==> src/rtl/fetch_unit_if.sv <==
// Fetch stage bus: PC pacing, instruction ROM port and decode-side valid/ready handshake.
interface fetch_unit_if;
  localparam int unsigned XW = 16;

  logic [XW-1:0] pc_in;
  logic          pc_inc;
  logic          flush;
  logic [XW-1:0] imem_addr;
  logic          imem_rd;
  logic [XW-1:0] imem_data;
  logic [XW-1:0] ir_out;
  logic [XW-1:0] ir_pc;
  logic          ir_valid;
  logic          ir_ready;
  logic [XW-1:0] stall_cnt;

  // Fetch unit side.
  modport master (
    input  pc_in, flush, imem_data, ir_ready,
    output pc_inc, imem_addr, imem_rd, ir_out, ir_pc, ir_valid, stall_cnt
  );

  // PC / ROM / decode side.
  modport slave (
    output pc_in, flush, imem_data, ir_ready,
    input  pc_inc, imem_addr, imem_rd, ir_out, ir_pc, ir_valid, stall_cnt
  );
endinterface

==> src/rtl/fetch_unit.sv <==
// Instruction fetch stage: paces the PC, reads the synchronous ROM and buffers {instr, pc} for decode.
// Optional backpressure counter enabled by defining FETCH_STALL_CNT_EN.
module fetch_unit #(
  parameter int unsigned DEPTH = 4
) (
  input  logic         CLK,
  input  logic         reset,
  fetch_unit_if.master bus
);

  localparam int unsigned XW = 16;
  localparam int unsigned AW = (DEPTH > 1) ? $clog2(DEPTH) : 1;
  localparam int unsigned CW = $clog2(DEPTH + 1);
  localparam int unsigned OW = CW + 1;

  typedef struct packed {
    logic [XW-1:0] instr;
    logic [XW-1:0] pc;
  } entry_t;

  entry_t          mem_q [DEPTH];
  logic [AW-1:0]   head_q;
  logic [AW-1:0]   tail_q;
  logic [CW-1:0]   count_q;
  logic            inflight_q;
  logic [XW-1:0]   inflight_pc_q;

  logic            issue_c;
  logic            push_c;
  logic            pop_c;
  logic            nonempty_c;

  // Issue looks only at registered occupancy so ir_ready never reaches imem_rd/pc_inc.
  always_comb begin
    nonempty_c = (count_q != '0);
    pop_c      = nonempty_c && bus.ir_ready;
    push_c     = inflight_q && !bus.flush;
    issue_c    = reset && !bus.flush &&
                 ((OW'(count_q) + OW'(inflight_q)) < OW'(DEPTH));
  end

  always_ff @(posedge CLK or negedge reset) begin
    if (!reset) begin
      head_q        <= '0;
      tail_q        <= '0;
      count_q       <= '0;
      inflight_q    <= 1'b0;
      inflight_pc_q <= '0;
      for (int unsigned i = 0; i < DEPTH; i++) begin
        mem_q[i] <= '0;
      end
    end else if (bus.flush) begin
      // Wrong-path entries and the outstanding read are discarded together.
      head_q     <= '0;
      tail_q     <= '0;
      count_q    <= '0;
      inflight_q <= 1'b0;
    end else begin
      if (push_c) begin
        mem_q[tail_q] <= '{instr: bus.imem_data, pc: inflight_pc_q};
        tail_q        <= tail_q + AW'(1);
      end
      if (pop_c) begin
        head_q <= head_q + AW'(1);
      end
      case ({push_c, pop_c})
        2'b10:   count_q <= count_q + CW'(1);
        2'b01:   count_q <= count_q - CW'(1);
        default: count_q <= count_q;
      endcase
      inflight_q <= issue_c;
      if (issue_c) begin
        inflight_pc_q <= bus.pc_in;
      end
    end
  end

  assign bus.pc_inc    = issue_c;
  assign bus.imem_rd   = issue_c;
  assign bus.imem_addr = bus.pc_in;
  assign bus.ir_valid  = nonempty_c;
  assign bus.ir_out    = nonempty_c ? mem_q[head_q].instr : '0;
  assign bus.ir_pc     = nonempty_c ? mem_q[head_q].pc    : '0;

`ifdef FETCH_STALL_CNT_EN
  logic [XW-1:0] stall_q;

  // Saturating count of cycles where decode holds off a valid head; flush leaves it alone.
  always_ff @(posedge CLK or negedge reset) begin
    if (!reset) begin
      stall_q <= '0;
    end else if (nonempty_c && !bus.ir_ready && (stall_q != '1)) begin
      stall_q <= stall_q + XW'(1);
    end
  end

  assign bus.stall_cnt = stall_q;
`else
  assign bus.stall_cnt = '0;
`endif

endmodule

==> src/flat_wrapper.sv <==
// flat-port wrapper written by rule: the top's interface ports become plain ports
module fetch_unit_flat 
#(
  parameter int unsigned DEPTH = 4
)
  (CLK, reset, bus_pc_in, bus_flush, bus_imem_data, bus_ir_ready, bus_pc_inc, bus_imem_addr, bus_imem_rd, bus_ir_out, bus_ir_pc, bus_ir_valid, bus_stall_cnt);
  fetch_unit_if bus_i ();
  input  logic CLK;
  input  logic reset;
  input wire logic [$bits(bus_i.pc_in)-1:0] bus_pc_in;
  input wire logic [$bits(bus_i.flush)-1:0] bus_flush;
  input wire logic [$bits(bus_i.imem_data)-1:0] bus_imem_data;
  input wire logic [$bits(bus_i.ir_ready)-1:0] bus_ir_ready;
  output wire logic [$bits(bus_i.pc_inc)-1:0] bus_pc_inc;
  output wire logic [$bits(bus_i.imem_addr)-1:0] bus_imem_addr;
  output wire logic [$bits(bus_i.imem_rd)-1:0] bus_imem_rd;
  output wire logic [$bits(bus_i.ir_out)-1:0] bus_ir_out;
  output wire logic [$bits(bus_i.ir_pc)-1:0] bus_ir_pc;
  output wire logic [$bits(bus_i.ir_valid)-1:0] bus_ir_valid;
  output wire logic [$bits(bus_i.stall_cnt)-1:0] bus_stall_cnt;
  assign bus_i.pc_in = bus_pc_in;
  assign bus_i.flush = bus_flush;
  assign bus_i.imem_data = bus_imem_data;
  assign bus_i.ir_ready = bus_ir_ready;
  assign bus_pc_inc = bus_i.pc_inc;
  assign bus_imem_addr = bus_i.imem_addr;
  assign bus_imem_rd = bus_i.imem_rd;
  assign bus_ir_out = bus_i.ir_out;
  assign bus_ir_pc = bus_i.ir_pc;
  assign bus_ir_valid = bus_i.ir_valid;
  assign bus_stall_cnt = bus_i.stall_cnt;
  fetch_unit #(.DEPTH(DEPTH)) u_core (.CLK(CLK), .reset(reset), .bus(bus_i));
endmodule
==> config.mk <==
export PLATFORM = ihp-sg13g2
export DESIGN_NAME = fetch_unit_flat
export DESIGN_NICKNAME = d
export VERILOG_FILES = /design/src/rtl/fetch_unit_if.sv /design/src/rtl/fetch_unit.sv /design/src/flat_wrapper.sv
export SDC_FILE = /design/constraint.sdc
export NUM_CORES = 1
export LEC_CHECK = 0
export BUFFER_PORTS_ARGS = -buffer_cell sg13g2_buf_2
export CAP_MARGIN = 5
export CORE_ASPECT_RATIO = 1.2
export CORE_MARGIN = 18
export CORE_UTILIZATION = 42
export DETAILED_ROUTE_END_ITERATION = 8
export HOLD_SLACK_MARGIN = 0.03
export PLACE_DENSITY = 0.67
export SLEW_MARGIN = 15
export SYNTH_ARGS = -nofsm -noshare
export SYNTH_HDL_FRONTEND = slang
export SYNTH_SLANG_ARGS = --single-unit
==> constraint.sdc <==
create_clock -name CLK -period 2.09 [get_ports CLK]
set_input_delay 0.209 -clock CLK [delete_from_list [all_inputs] [get_ports CLK]]
set_output_delay 0.209 -clock CLK [all_outputs]
set_load 0.03 [all_outputs]
## Yosys cells after proc, flatten, opt, wreduce, memory -nomap -nowiden

Index checks and enable logic that the tools add are counted.

- Output and inout port bits: 67
- Flip-flop bits (word level): 152

- Order comparisons: 4
- Bitwise gates (word level): 3
- Reductions and logical operators: 12
- Mux-type cells: 15
- Eq/ne operators: 2
- Add/sub/neg operators: 5

Operators with widths:

| operator | number |
|---|---|
| bitwise mux 128 bit | 1 |
| two-way mux 32 bit | 3 |
| binary-select mux 32 bit (select 2 bit) | 1 |
| demux 32 bit (select 2 bit) | 1 |
| two-way mux 16 bit | 2 |
| two-way mux 2 bit | 4 |
| >= comparator 3 bit, second input constant | 2 |
| NOT 2 -> 3 bit | 2 |
| one-hot mux 3 bit (2 select lines) | 1 |
| nonzero test 3 bit | 2 |
| logical AND 1 bit | 5 |
| adder 2 x 1 -> 2 bit, second input constant | 2 |
| adder 3 x 1 -> 4 bit | 1 |
| < comparator 4 x 3 -> 1 bit, second input constant | 1 |
| AND reduction 2 bit | 2 |
| nonzero test 2 bit | 2 |
| adder 3 x 1 -> 3 bit, second input constant | 1 |
| < comparator 3 x 1 -> 1 bit, second input constant | 1 |
| two-way mux 3 bit | 1 |
| subtractor 3 x 1 -> 3 bit, second input constant | 1 |
| == test 2 x 1 -> 1 bit, second input constant | 1 |
| == test 2 bit, second input constant | 1 |
| zero test 1 bit | 1 |
| two-way mux 1 bit | 1 |
| NOT 1 bit | 1 |

## Depth between registers and ports, before layout

Gate-level depths: netlist (run 1).

- Word-level depth: 6
- Mapped depth: 6
- Gate-level depth less buffers: 4

## Least setup slack after synthesis (run 1)

Ideal clock, no wire load.

- Kind: reg-to-output
- From: reg u_core.inflight_q
- To: out bus_pc_inc
- Cell stages (with the launch flop): 7
- Data required time: 1881 ps
- Arrival: 880 ps
- Path slack: 1001 ps
- Cells stage by stage: dfrbpq_1 > buf_16 > and2_1 > a21oi_1 > buf_4 > buf_4 > buf_1

- Word-level cells in the longest chain between the ends: 3

Ends and longest elaborated chain:

| element | RTL line | text |
|---|---|---|
| from (decl) | fetch_unit.sv:25 | `logic inflight_q;` |
| from (signal assigned) | fetch_unit.sv:71 | `inflight_q <= issue_c;` |
| adder 3 x 1 -> 4 bit | fetch_unit.sv:39 | `((OW'(count_q) + OW'(inflight_q)) < OW'(DEPTH));` |
| < comparator 4 x 3 -> 1 bit | fetch_unit.sv:39 |  |
| logical AND 1 bit | fetch_unit.sv:38 | `issue_c = reset && !bus.flush &&` |
| to (decl) | flat_wrapper.sv:14 | `output wire logic [$bits(bus_i.pc_inc)-1:0] bus_pc_inc;` |

No other way between the ends.

## Worst setup path after layout (run 1)

- From: reg u_core.head_q[0]
- To: out bus_ir_out[0]

- Word-level cells in the longest chain between the ends: 5

Ends and longest elaborated chain:

| element | RTL line | text |
|---|---|---|
| from (decl) | fetch_unit.sv:22 | `logic [AW-1:0] head_q;` |
| from (signal assigned) | fetch_unit.sv:64 | `head_q <= head_q + AW'(1);` |
| NOT 2 -> 3 bit (not written as such) | fetch_unit.sv:82 | `assign bus.ir_out = nonempty_c ? mem_q[head_q].instr : '0;` |
| binary-select mux 32 bit (select 2 bit) | fetch_unit.sv:82 |  |
| two-way mux 32 bit (not written as such) (2 in a row) | fetch_unit.sv:82 |  |
| two-way mux 16 bit | fetch_unit.sv:82 |  |
| to (decl) | flat_wrapper.sv:17 | `output wire logic [$bits(bus_i.ir_out)-1:0] bus_ir_out;` |

No other way between the ends. The select of a mux whose other input is x is not followed.

==> qor.yml, run 1 <==
numCtsBuffers: 49
startpoint_type: "flop"
n_fill_cell: 1543
ctsHoldBuffers: 15
yosysMostFrequentCell: "dfrbpq_1"
drt_iter0_drc: 167
final_cell_area_um2: 15260
synth-main-ff-cell: "dfrbpq_1"
cts_root_buffer: "buf_8"
criticalPathCategory: "reg -> out"
fin_crit_sh: 0.8736
fin_ws_ps: 264.1
nets: 672
status: "complete, but fails checks"
dp_slack_ps: 527.4
final-setup-viol-count: 0
postSynthCellCount: 466
place_area_um2: 13370
dp_hpwl_um: 16120
diodes: 0
worst_slew_pin_slew_ps: 411.2
crit_slowest_cell: "buf_1"
synth.top_cell.area_share: 0.5816
clkLatencyLatePin_ps: 370
grt_pass1_wl_um: 34730
wl_metal2_um: 12130
rsz0062_at_grt: "no"
p_per_area_nw_per_um2: 605.6
grt_pass1_vias: 4785
coreArea_um2: 30030
required_ps: 1880
place.gp.congestion: 0.5233
dieWidth_um: 195.4
fin_skew_ps: 5.202
clock_sink_count: 152
start_util: 0.4264
yosys-top-cells-count: "152 x dfrbpq_1, 141 x mux2_1, 40 x buf_1"
area_delta_synth_final_pct: 19.16
avgSynthCellArea_um2: 27.48
nWellTaps: 0
drv_fanout: 1
cts_tree: "done"
cp_max_fo: 7
crit_chain: "buf_1 -> mux4_1 -> and2_1 -> buf_2"
finalMaxSlewViolations: 0
synth_warnings: 1
multi_input_area_um2: 4541
cts_max_level: 5
drv_cap: 0
peakVddDrop_mv: 7.424
violations: "fanout limit"
die_h_um: 227.3
wire_per_inst_um: 34.73
die_area_um2: 44410
drive_above_1_share: 0.2399
finalSetupTns_ps: 0
io_pins: 103
cts_setup_buffers: 0
seq_area_um2: 7446
vias_per_cell: 6.433
via_count: 4130
hp-class: "in -> reg"
synth.area.top_cells: "dfrbpq_1 58%, mux2_1 20%, mux4_1 9.5%"
synth_top_cell_by_area: "dfrbpq_1"
clk_transition_reported_paths_ps: 20
critPathArrivalTime_ps: 1620
fin_cells: 642
wl_metal4_um: 124
metal3WireLength_um: 10040
wirelength_um: 22300
dr.pass1.iters: 4
fp-row-count: 50
place_inst: 564
grt_max_degree: 17
end_kind: "output port"
port_buffers: 86
clock_path_buffers: 3
ys_ff_latch: 152
antenna_found_initial: 0
grt.overflow.total: 0
seq_area_frac_synth: 0.5816
synth_area_um2: 12800
min_period_ps: 1826
power_uw: 9240
hold_viol: 0
drcViolationCount: 0
yosysUniqueCellTypes: 28
max_stage_delay_ps: 390
max-slew-margin-rel: 0.8360
max_freq_ghz: 0.5477
cts_resized: 0
drtAntennaViolNets: 0
grt_usage: 0.06886
leakage_uw: 1.055
-- per-layer routing --
metal   GRT usage  vias to the layer above  part of all wire
Metal1          -                     2126                 -
Metal2     0.1746                     1972              0.54
Metal3     0.1087                       32              0.45
Metal4          0                        0            0.0056
Metal5          0                        -                 0
-- registers in the layout (all words and copies together), names as in the netlist --
| name | flops |
|---|---|
| u_core.count_q | 3 |
| u_core.mem_q | 128 |
| u_core.tail_q | 2 |
| u_core.inflight_pc_q | 16 |
| u_core.head_q | 2 |
| u_core.inflight_q | 1 |
-- where the power goes --
part | switching, uW | internal [uW] | total (uW)
Sequential | 211 | 4640 | 4860
Clock | 991 | 2280 | 3270
Combinational | 461 | 654 | 1110
Total | 1660 | 7580 | 9240
-- critical path, delay by kind of cell (launching register included) --
| kind | cells | cell delay (ps) |
|---|---|---|
| buf+inv | 2 | 510 |
| flops | 1 | 310 |
| mux | 1 | 320 |
| simple gates | 1 | 100 |
-- area by class of cell --
type,instances,area share
timing repair buffer,168,0.1042
clock inverter,8,0.002854
tie,16,0.007611
inverter,3,0.001070
sequential,152,0.4880
multi-input combinational,246,0.2977
clock buffer,49,0.09858
-- stage by stage --
stage,hold slack (ps),utilization
finish,52.36,0.5081
global route,32.13,0.5081
CTS,31.56,0.5048
detailed placement,309.4,0.4451
global placement,307.8,0.4451
floorplan,283.8,-
-- cell families after synthesis --
group / Yosys count / synth area share
AOI/OAI and AO/OA: 6 / 0.004390
and+or+nand+nor: 57 / 0.04223
DFF: 152 / 0.5816
muxes: 177 / 0.3013
xor gates and xnor gates: 6 / 0.006802
buffers and inverters: 67 / 0.06320
other: 1 / 0.0005668
-- cell usage in the layout, fill, tap and decap left out, types with 3 or more instances in the layout --
cell type	count
dfrbpq_1	152
mux2_1	141
buf_2	95
buf_1	51
and2_1	33
buf_8	33
mux4_1	32
dlygate4sd3_1	21
tielo	16
buf_16	16
inv_1	11
nor2_1	7
a21oi_1	4
mux2_2	4
nand2_1	3
xnor2_1	3
xor2_1	3
-- final timing paths --
path                                   start                       to  slack (ps)  cells past startpoint
setup / recovery            u_core.head_q[0]            bus_ir_out[0]         260                      4
hold / removal                  bus_pc_in[1]  u_core.inflight_pc_q[1]          50                      2
setup reg to reg           u_core.inflight_q         u_core.mem_q[27]         580                      6
hold reg to reg             u_core.mem_q[85]         u_core.mem_q[85]         310                      1
max in group asynchronous              reset         u_core.mem_q[28]         960                      5
min in group asynchronous              reset  u_core.inflight_pc_q[9]         110                      1
(Power assumes the default switching activity.)
==> run 2: changes to the inputs <==
--- a/config.mk
+++ b/config.mk
@@ -7,12 +7,14 @@
 export LEC_CHECK = 0
 export BUFFER_PORTS_ARGS = -buffer_cell sg13g2_buf_2
 export CAP_MARGIN = 5
+export CELL_PAD_IN_SITES_DETAIL_PLACEMENT = 1
+export CELL_PAD_IN_SITES_GLOBAL_PLACEMENT = 1
 export CORE_ASPECT_RATIO = 1.2
 export CORE_MARGIN = 18
 export CORE_UTILIZATION = 42
 export DETAILED_ROUTE_END_ITERATION = 8
 export HOLD_SLACK_MARGIN = 0.03
-export PLACE_DENSITY = 0.67
+export PLACE_DENSITY = 0.75
 export SLEW_MARGIN = 15
 export SYNTH_ARGS = -nofsm -noshare
 export SYNTH_HDL_FRONTEND = slang
==> constraint.sdc (replaced) <==
create_clock -name CLK -period 2 [get_ports CLK]
set_input_delay 0.2 -clock CLK [delete_from_list [all_inputs] [get_ports CLK]]
set_output_delay 0.2 -clock CLK [all_outputs]
set_load 0.03 [all_outputs]
==> qor.yml, run 2 (synthesis gave the netlist of run 1 again) <==
rsz0062_at_grt: "no"
largestRegisters: "u_core.mem_q (128), u_core.inflight_pc_q (16), u_core.count_q (3)"
grt.overflow.total: 0  # unchanged
hp-class: "in -> reg"
dieWidth_um: 195.4  # unchanged
grt_pass1_wl_um: 36820  # +6.0%
clock_path_buffers: 3  # unchanged
critPathArrivalTime_ps: 1560  # -60 ps
drive_above_1_share: 0.2301  # -0.009814
max-slew-margin-rel: 0.8405  # +0.004506
largest_register_ff_count: 128  # unchanged
place.gp.congestion: 0.5544  # +5.9%
cts_setup_buffers: 0  # unchanged
cts_tree: "done"
port_buffers: 86  # unchanged
wire_per_inst_um: 36.12  # +4.0%
final_cell_area_um2: 15360  # +0.67%
diodes: 0  # unchanged
worst_slew_pin_slew_ps: 399.9  # -11.30 ps
violations: "fanout limit"
fp-row-count: 50  # unchanged
cts_max_level: 5  # unchanged
vias_per_cell: 6.428  # about the same
required_ps: 1800  # -80 ps
fin_skew_ps: 7.614  # +2.412 ps
drv_fanout: 1  # unchanged
place_area_um2: 13420  # +0.39%
fin_crit_sh: 0.8805
clkLatencyLatePin_ps: 370  # about the same
drt_iter0_drc: 218  # +31%
fin_cells: 652  # +1.6%
startpoint_type: "flop"
grt_usage: 0.07312  # +0.004267
clk_transition_reported_paths_ps: 20  # about the same
multi_input_area_um2: 4541  # unchanged
wirelength_um: 23550  # +5.6%
nWellTaps: 0  # unchanged
cts_root_buffer: "buf_8"
antenna_found_initial: 0  # unchanged
fin_ws_ps: 239.1  # -25.00 ps
final-setup-viol-count: 0  # unchanged
dr.pass1.iters: 4  # unchanged
leakage_uw: 0.9921  # -5.9%
status: "complete, but fails checks"
min_period_ps: 1761
grt_max_degree: 17  # unchanged
top_register: "u_core.mem_q"
place_inst: 571  # +1.2%
p_per_area_nw_per_um2: 632.6  # +4.5%
io_pins: 103  # unchanged
area_delta_synth_final_pct: 19.95
numCtsBuffers: 49  # unchanged
n_fill_cell: 1733  # +12%
drv_cap: 0  # unchanged
start_util: 0.4264  # unchanged
dp_hpwl_um: 16940  # +5.1%
cp_max_fo: 7  # unchanged
max_freq_ghz: 0.5679
cts_resized: 0  # unchanged
grt_pass1_vias: 4946  # +3.4%
final_cell_mix: "152 x dfrbpq_1, 141 x mux2_1, 91 x buf_2, 62 x buf_1, 34 x buf_8"
peakVddDrop_mv: 5.910  # -20%
finalMaxSlewViolations: 0  # unchanged
criticalPathCategory: "reg -> out"
drcViolationCount: 0  # unchanged
seq_area_um2: 7446  # unchanged
nets: 682  # +1.5%
dp_slack_ps: 477.3  # -50.12 ps
hold_viol: 0  # unchanged
drtAntennaViolNets: 0  # unchanged
clock_sink_count: 152  # unchanged
end_kind: "output port"
die_area_um2: 44410  # unchanged
finalSetupTns_ps: 0  # unchanged
final_common_cell: "dfrbpq_1"
hold_slack_ps: 39.82  # -12.54 ps
via_count: 4191  # +1.5%
die_h_um: 227.3  # unchanged
coreArea_um2: 30030  # unchanged
[run 2: stage by stage]
step | utilization | total power [uW]
6_report | 0.5115 | 9715
2_1_floorplan | - | 5911
3_3_place_gp | 0.4469 | 6235
4_1_cts | 0.5104 | 9755
3_5_place_dp | 0.4469 | 6274
5_1_grt | 0.5115 | 10030
[run 2: area by class of cell]
| cell class | instances | share of cell area |
|---|---|---|
| clock inverters | 8 | 0.002835 |
| tie cells | 16 | 0.007561 |
| multi-input cells | 246 | 0.2957 |
| repair buffers | 178 | 0.1101 |
| inverters | 3 | 0.001063 |
| clock buffers | 49 | 0.09793 |
| flip-flops and latches | 152 | 0.4848 |
[run 2: report_power, final]
part           internal (uW)  switching [uW]  total, uW
clock network           2380            1060       3450
logic                    689             497       1190
registers               4850             229       5080
[run 2: routing by layer]
layer   global-route usage  part of all wire  up-vias  wire [um]
Metal5                   0                 0        -          0
Metal2              0.1895              0.57     2024      13310
Metal4                   0            0.0020        0         47
Metal1                   -                 -     2152          -
Metal3              0.1123              0.43       15      10200
[run 2: timing repair]
item,in CTS,in global routing
setup endpoints to repair,0,0
hold endpoints to repair,38,2
hold buffers,22,2
[run 2: path summary, 6_finish.rpt]
| kind | startpoint | end | slack, ps | depth (start not counted) |
|---|---|---|---|---|
| worst max register to register | u_core.inflight_q | u_core.inflight_pc_q[14] | 620 | 5 |
| worst min-delay path | bus_pc_in[15] | u_core.inflight_pc_q[15] | 40 | 2 |
| worst max-delay path | u_core.head_q[0] | bus_ir_pc[2] | 240 | 4 |
| worst min register to register | u_core.mem_q[85] | u_core.mem_q[85] | 310 | 1 |
| max in group asynchronous | reset | u_core.mem_q[53] | 1050 | 5 |
| min in group asynchronous | reset | u_core.mem_q[98] | 280 | 2 |
[run 2: worst max-delay path, stage by stage, from the launching register on]
cell and delay (ps):
dfrbpq_1 280, buf_1 380, mux4_1 320, and2_1 90, buf_2 120
==> run 3: changes to the inputs <==
--- a/config.mk
+++ b/config.mk
@@ -11,11 +11,11 @@
 export CELL_PAD_IN_SITES_GLOBAL_PLACEMENT = 1
 export CORE_ASPECT_RATIO = 1.2
 export CORE_MARGIN = 18
-export CORE_UTILIZATION = 42
+export CORE_UTILIZATION = 34
 export DETAILED_ROUTE_END_ITERATION = 8
 export HOLD_SLACK_MARGIN = 0.03
-export PLACE_DENSITY = 0.75
-export SLEW_MARGIN = 15
+export PLACE_DENSITY = 0.64
+export SLEW_MARGIN = 20
 export SYNTH_ARGS = -nofsm -noshare
 export SYNTH_HDL_FRONTEND = slang
 export SYNTH_SLANG_ARGS = --single-unit
==> constraint.sdc (replaced) <==
create_clock -name CLK -period 2.3 [get_ports CLK]
set_input_delay 0.23 -clock CLK [delete_from_list [all_inputs] [get_ports CLK]]
set_output_delay 0.23 -clock CLK [all_outputs]
set_load 0.03 [all_outputs]
==> qor.yml, run 3 (synthesis gave the netlist of run 1 again) <==
peakVddDrop_mv: 5.196  # -12%
min_period_ps: 1894
max_freq_ghz: 0.5279
cpMostUsedCell: "buf_2"
die_area_um2: 52980  # +19%
dieWidth_um: 213.2  # +9.1%
clock_path_buffers: 3  # unchanged
top_register: "u_core.mem_q"
crit_chain: "dlygate4sd3_1 -> buf_2 -> buf_1 -> nand3b_1 -> a21oi_1 -> buf_2 -> buf_2"
dp_slack_ps: 710.2  # +232.9 ps
coreArea_um2: 37390  # +25%
max_stage_delay_ps: 360  # -20 ps
die_h_um: 248.6  # +9.4%
clock_sink_count: 152  # unchanged
clkLatencyLatePin_ps: 370  # about the same
cp_max_fo: 8  # +1
end_kind: "output port"
max-slew-margin-rel: 0.8399  # about the same
cts_resized: 0  # unchanged
drv_fanout: 1  # unchanged
via_count: 4084  # -2.6%
dp_hpwl_um: 17380  # +2.6%
violations: "fanout limit"
worst_slew_pin_slew_ps: 401.5  # +1.540 ps
grt_usage: 0.06164  # -0.01149
grt.overflow.total: 0  # unchanged
drv_cap: 0  # unchanged
hold_viol: 0  # unchanged
place_inst: 566  # -0.88%
area_delta_synth_final_pct: 16.58
fin_skew_ps: 4.295  # -3.319 ps
status: "complete, but fails checks"
clk_transition_reported_paths_ps: 30  # about the same
final_cell_mix: "152 x dfrbpq_1, 141 x mux2_1, 89 x buf_2, 60 x buf_1"
fin_cells: 624  # -4.3%
wirelength_um: 23890  # +1.4%
multi_input_area_um2: 4541  # unchanged
vias_per_cell: 6.545  # +1.8%
hp-class: "in -> reg"
cts_max_level: 5  # unchanged
criticalPathCategory: "in -> out"
startpoint_type: "primary input"
start_util: 0.3424  # -0.08397
final_common_cell: "dfrbpq_1"
drcViolationCount: 0  # unchanged
fin_ws_ps: 405.7  # +166.6 ps
crit_slowest_cell: "dlygate4sd3_1"
drtAntennaViolNets: 0  # unchanged
finalMaxSlewViolations: 0  # unchanged
fin_crit_sh: 0.8236
dr.pass1.iters: 4  # unchanged
grt_pass1_vias: 4851  # -1.9%
antenna_found_initial: 0  # unchanged
place.gp.congestion: 0.5330  # -3.9%
leakage_uw: 1.471  # +48%
cts_setup_buffers: 0  # unchanged
grt_pass1_wl_um: 36500  # -0.86%
drive_above_1_share: 0.2356  # +0.005516
seq_area_um2: 7446  # unchanged
final-setup-viol-count: 0  # unchanged
port_buffers: 86  # unchanged
wire_per_inst_um: 38.28  # +6.0%
drt_iter0_drc: 162  # -26%
final_cell_area_um2: 14930  # -2.8%
largest_register_ff_count: 128  # unchanged
p_per_area_nw_per_um2: 562.5  # -11%
fp-row-count: 56  # +12%
finalSetupTns_ps: 0  # unchanged
power_uw: 8397  # -14%
rsz0062_at_grt: "no"
cts_root_buffer: "buf_8"
ctsHoldBuffers: 1  # -95%
diodes: 0  # unchanged
nWellTaps: 0  # unchanged
numCtsBuffers: 49  # unchanged
n_fill_cell: 2351  # +36%
critPathArrivalTime_ps: 1660  # +100 ps
largestRegisters: "u_core.mem_q (128), u_core.inflight_pc_q (16), u_core.count_q (3)"
nets: 654  # -4.1%
io_pins: 103  # unchanged
place_area_um2: 13360  # -0.42%
required_ps: 2070  # +270 ps
cts_tree: "done"
grt_max_degree: 17  # unchanged
==> run 3: per-stage QoR <==
step / utilization / hold slack, ps
final: 0.3992 / 57.34
after CTS: 0.3992 / 39.11
after global placement: 0.3574 / 301.7
after floorplan: - / 283.8
after detailed placement: 0.3574 / 310.3
after global routing: 0.3992 / 34.70
==> run 3: worst max-delay path, delay by kind of cell <==
family / cells / cell delay, ps
AND/OR/NAND/NOR: 1 / 150
AO/OA/AOI/OAI: 1 / 330
buffers and inverters: 5 / 950
==> run 3: final timing paths <==
path                       slack [ps]  cells past startpoint                      end              start
setup / recovery                  410                      7              bus_imem_rd          bus_flush
hold / removal                     60                      2  u_core.inflight_pc_q[0]       bus_pc_in[0]
setup reg to reg                  860                      6        u_core.mem_q[119]  u_core.inflight_q
hold reg to reg                   310                      1         u_core.mem_q[92]   u_core.mem_q[92]
max in group asynchronous        1180                      5        u_core.mem_q[124]              reset
min in group asynchronous         140                      1  u_core.inflight_pc_q[7]              reset
==> run 3: layer usage <==
layer,track usage,wire length [um],up-vias
Metal1,-,-,2096
Metal2,0.1520,13100,1974
Metal3,0.09977,10730,14
Metal4,0,61,0
Metal5,0,0,-
==> run 3: layout make-up <==
| cell class | instances | share of cell area |
|---|---|---|
| sequential | 152 | 0.4988 |
| multi-input combinational | 246 | 0.3042 |
| clock buffer | 49 | 0.1008 |
| timing repair buffer | 150 | 0.08436 |
| tie | 16 | 0.007779 |
| clock inverter | 8 | 0.002917 |
| inverter | 3 | 0.001094 |
==> run 3: where the power goes <==
| part | switching [uW] | total, uW | internal [uW] |
|---|---|---|---|
| clock network | 906 | 2980 | 2070 |
| logic | 424 | 1000 | 577 |
| registers | 198 | 4420 | 4220 |
| total | 1530 | 8400 | 6870 |
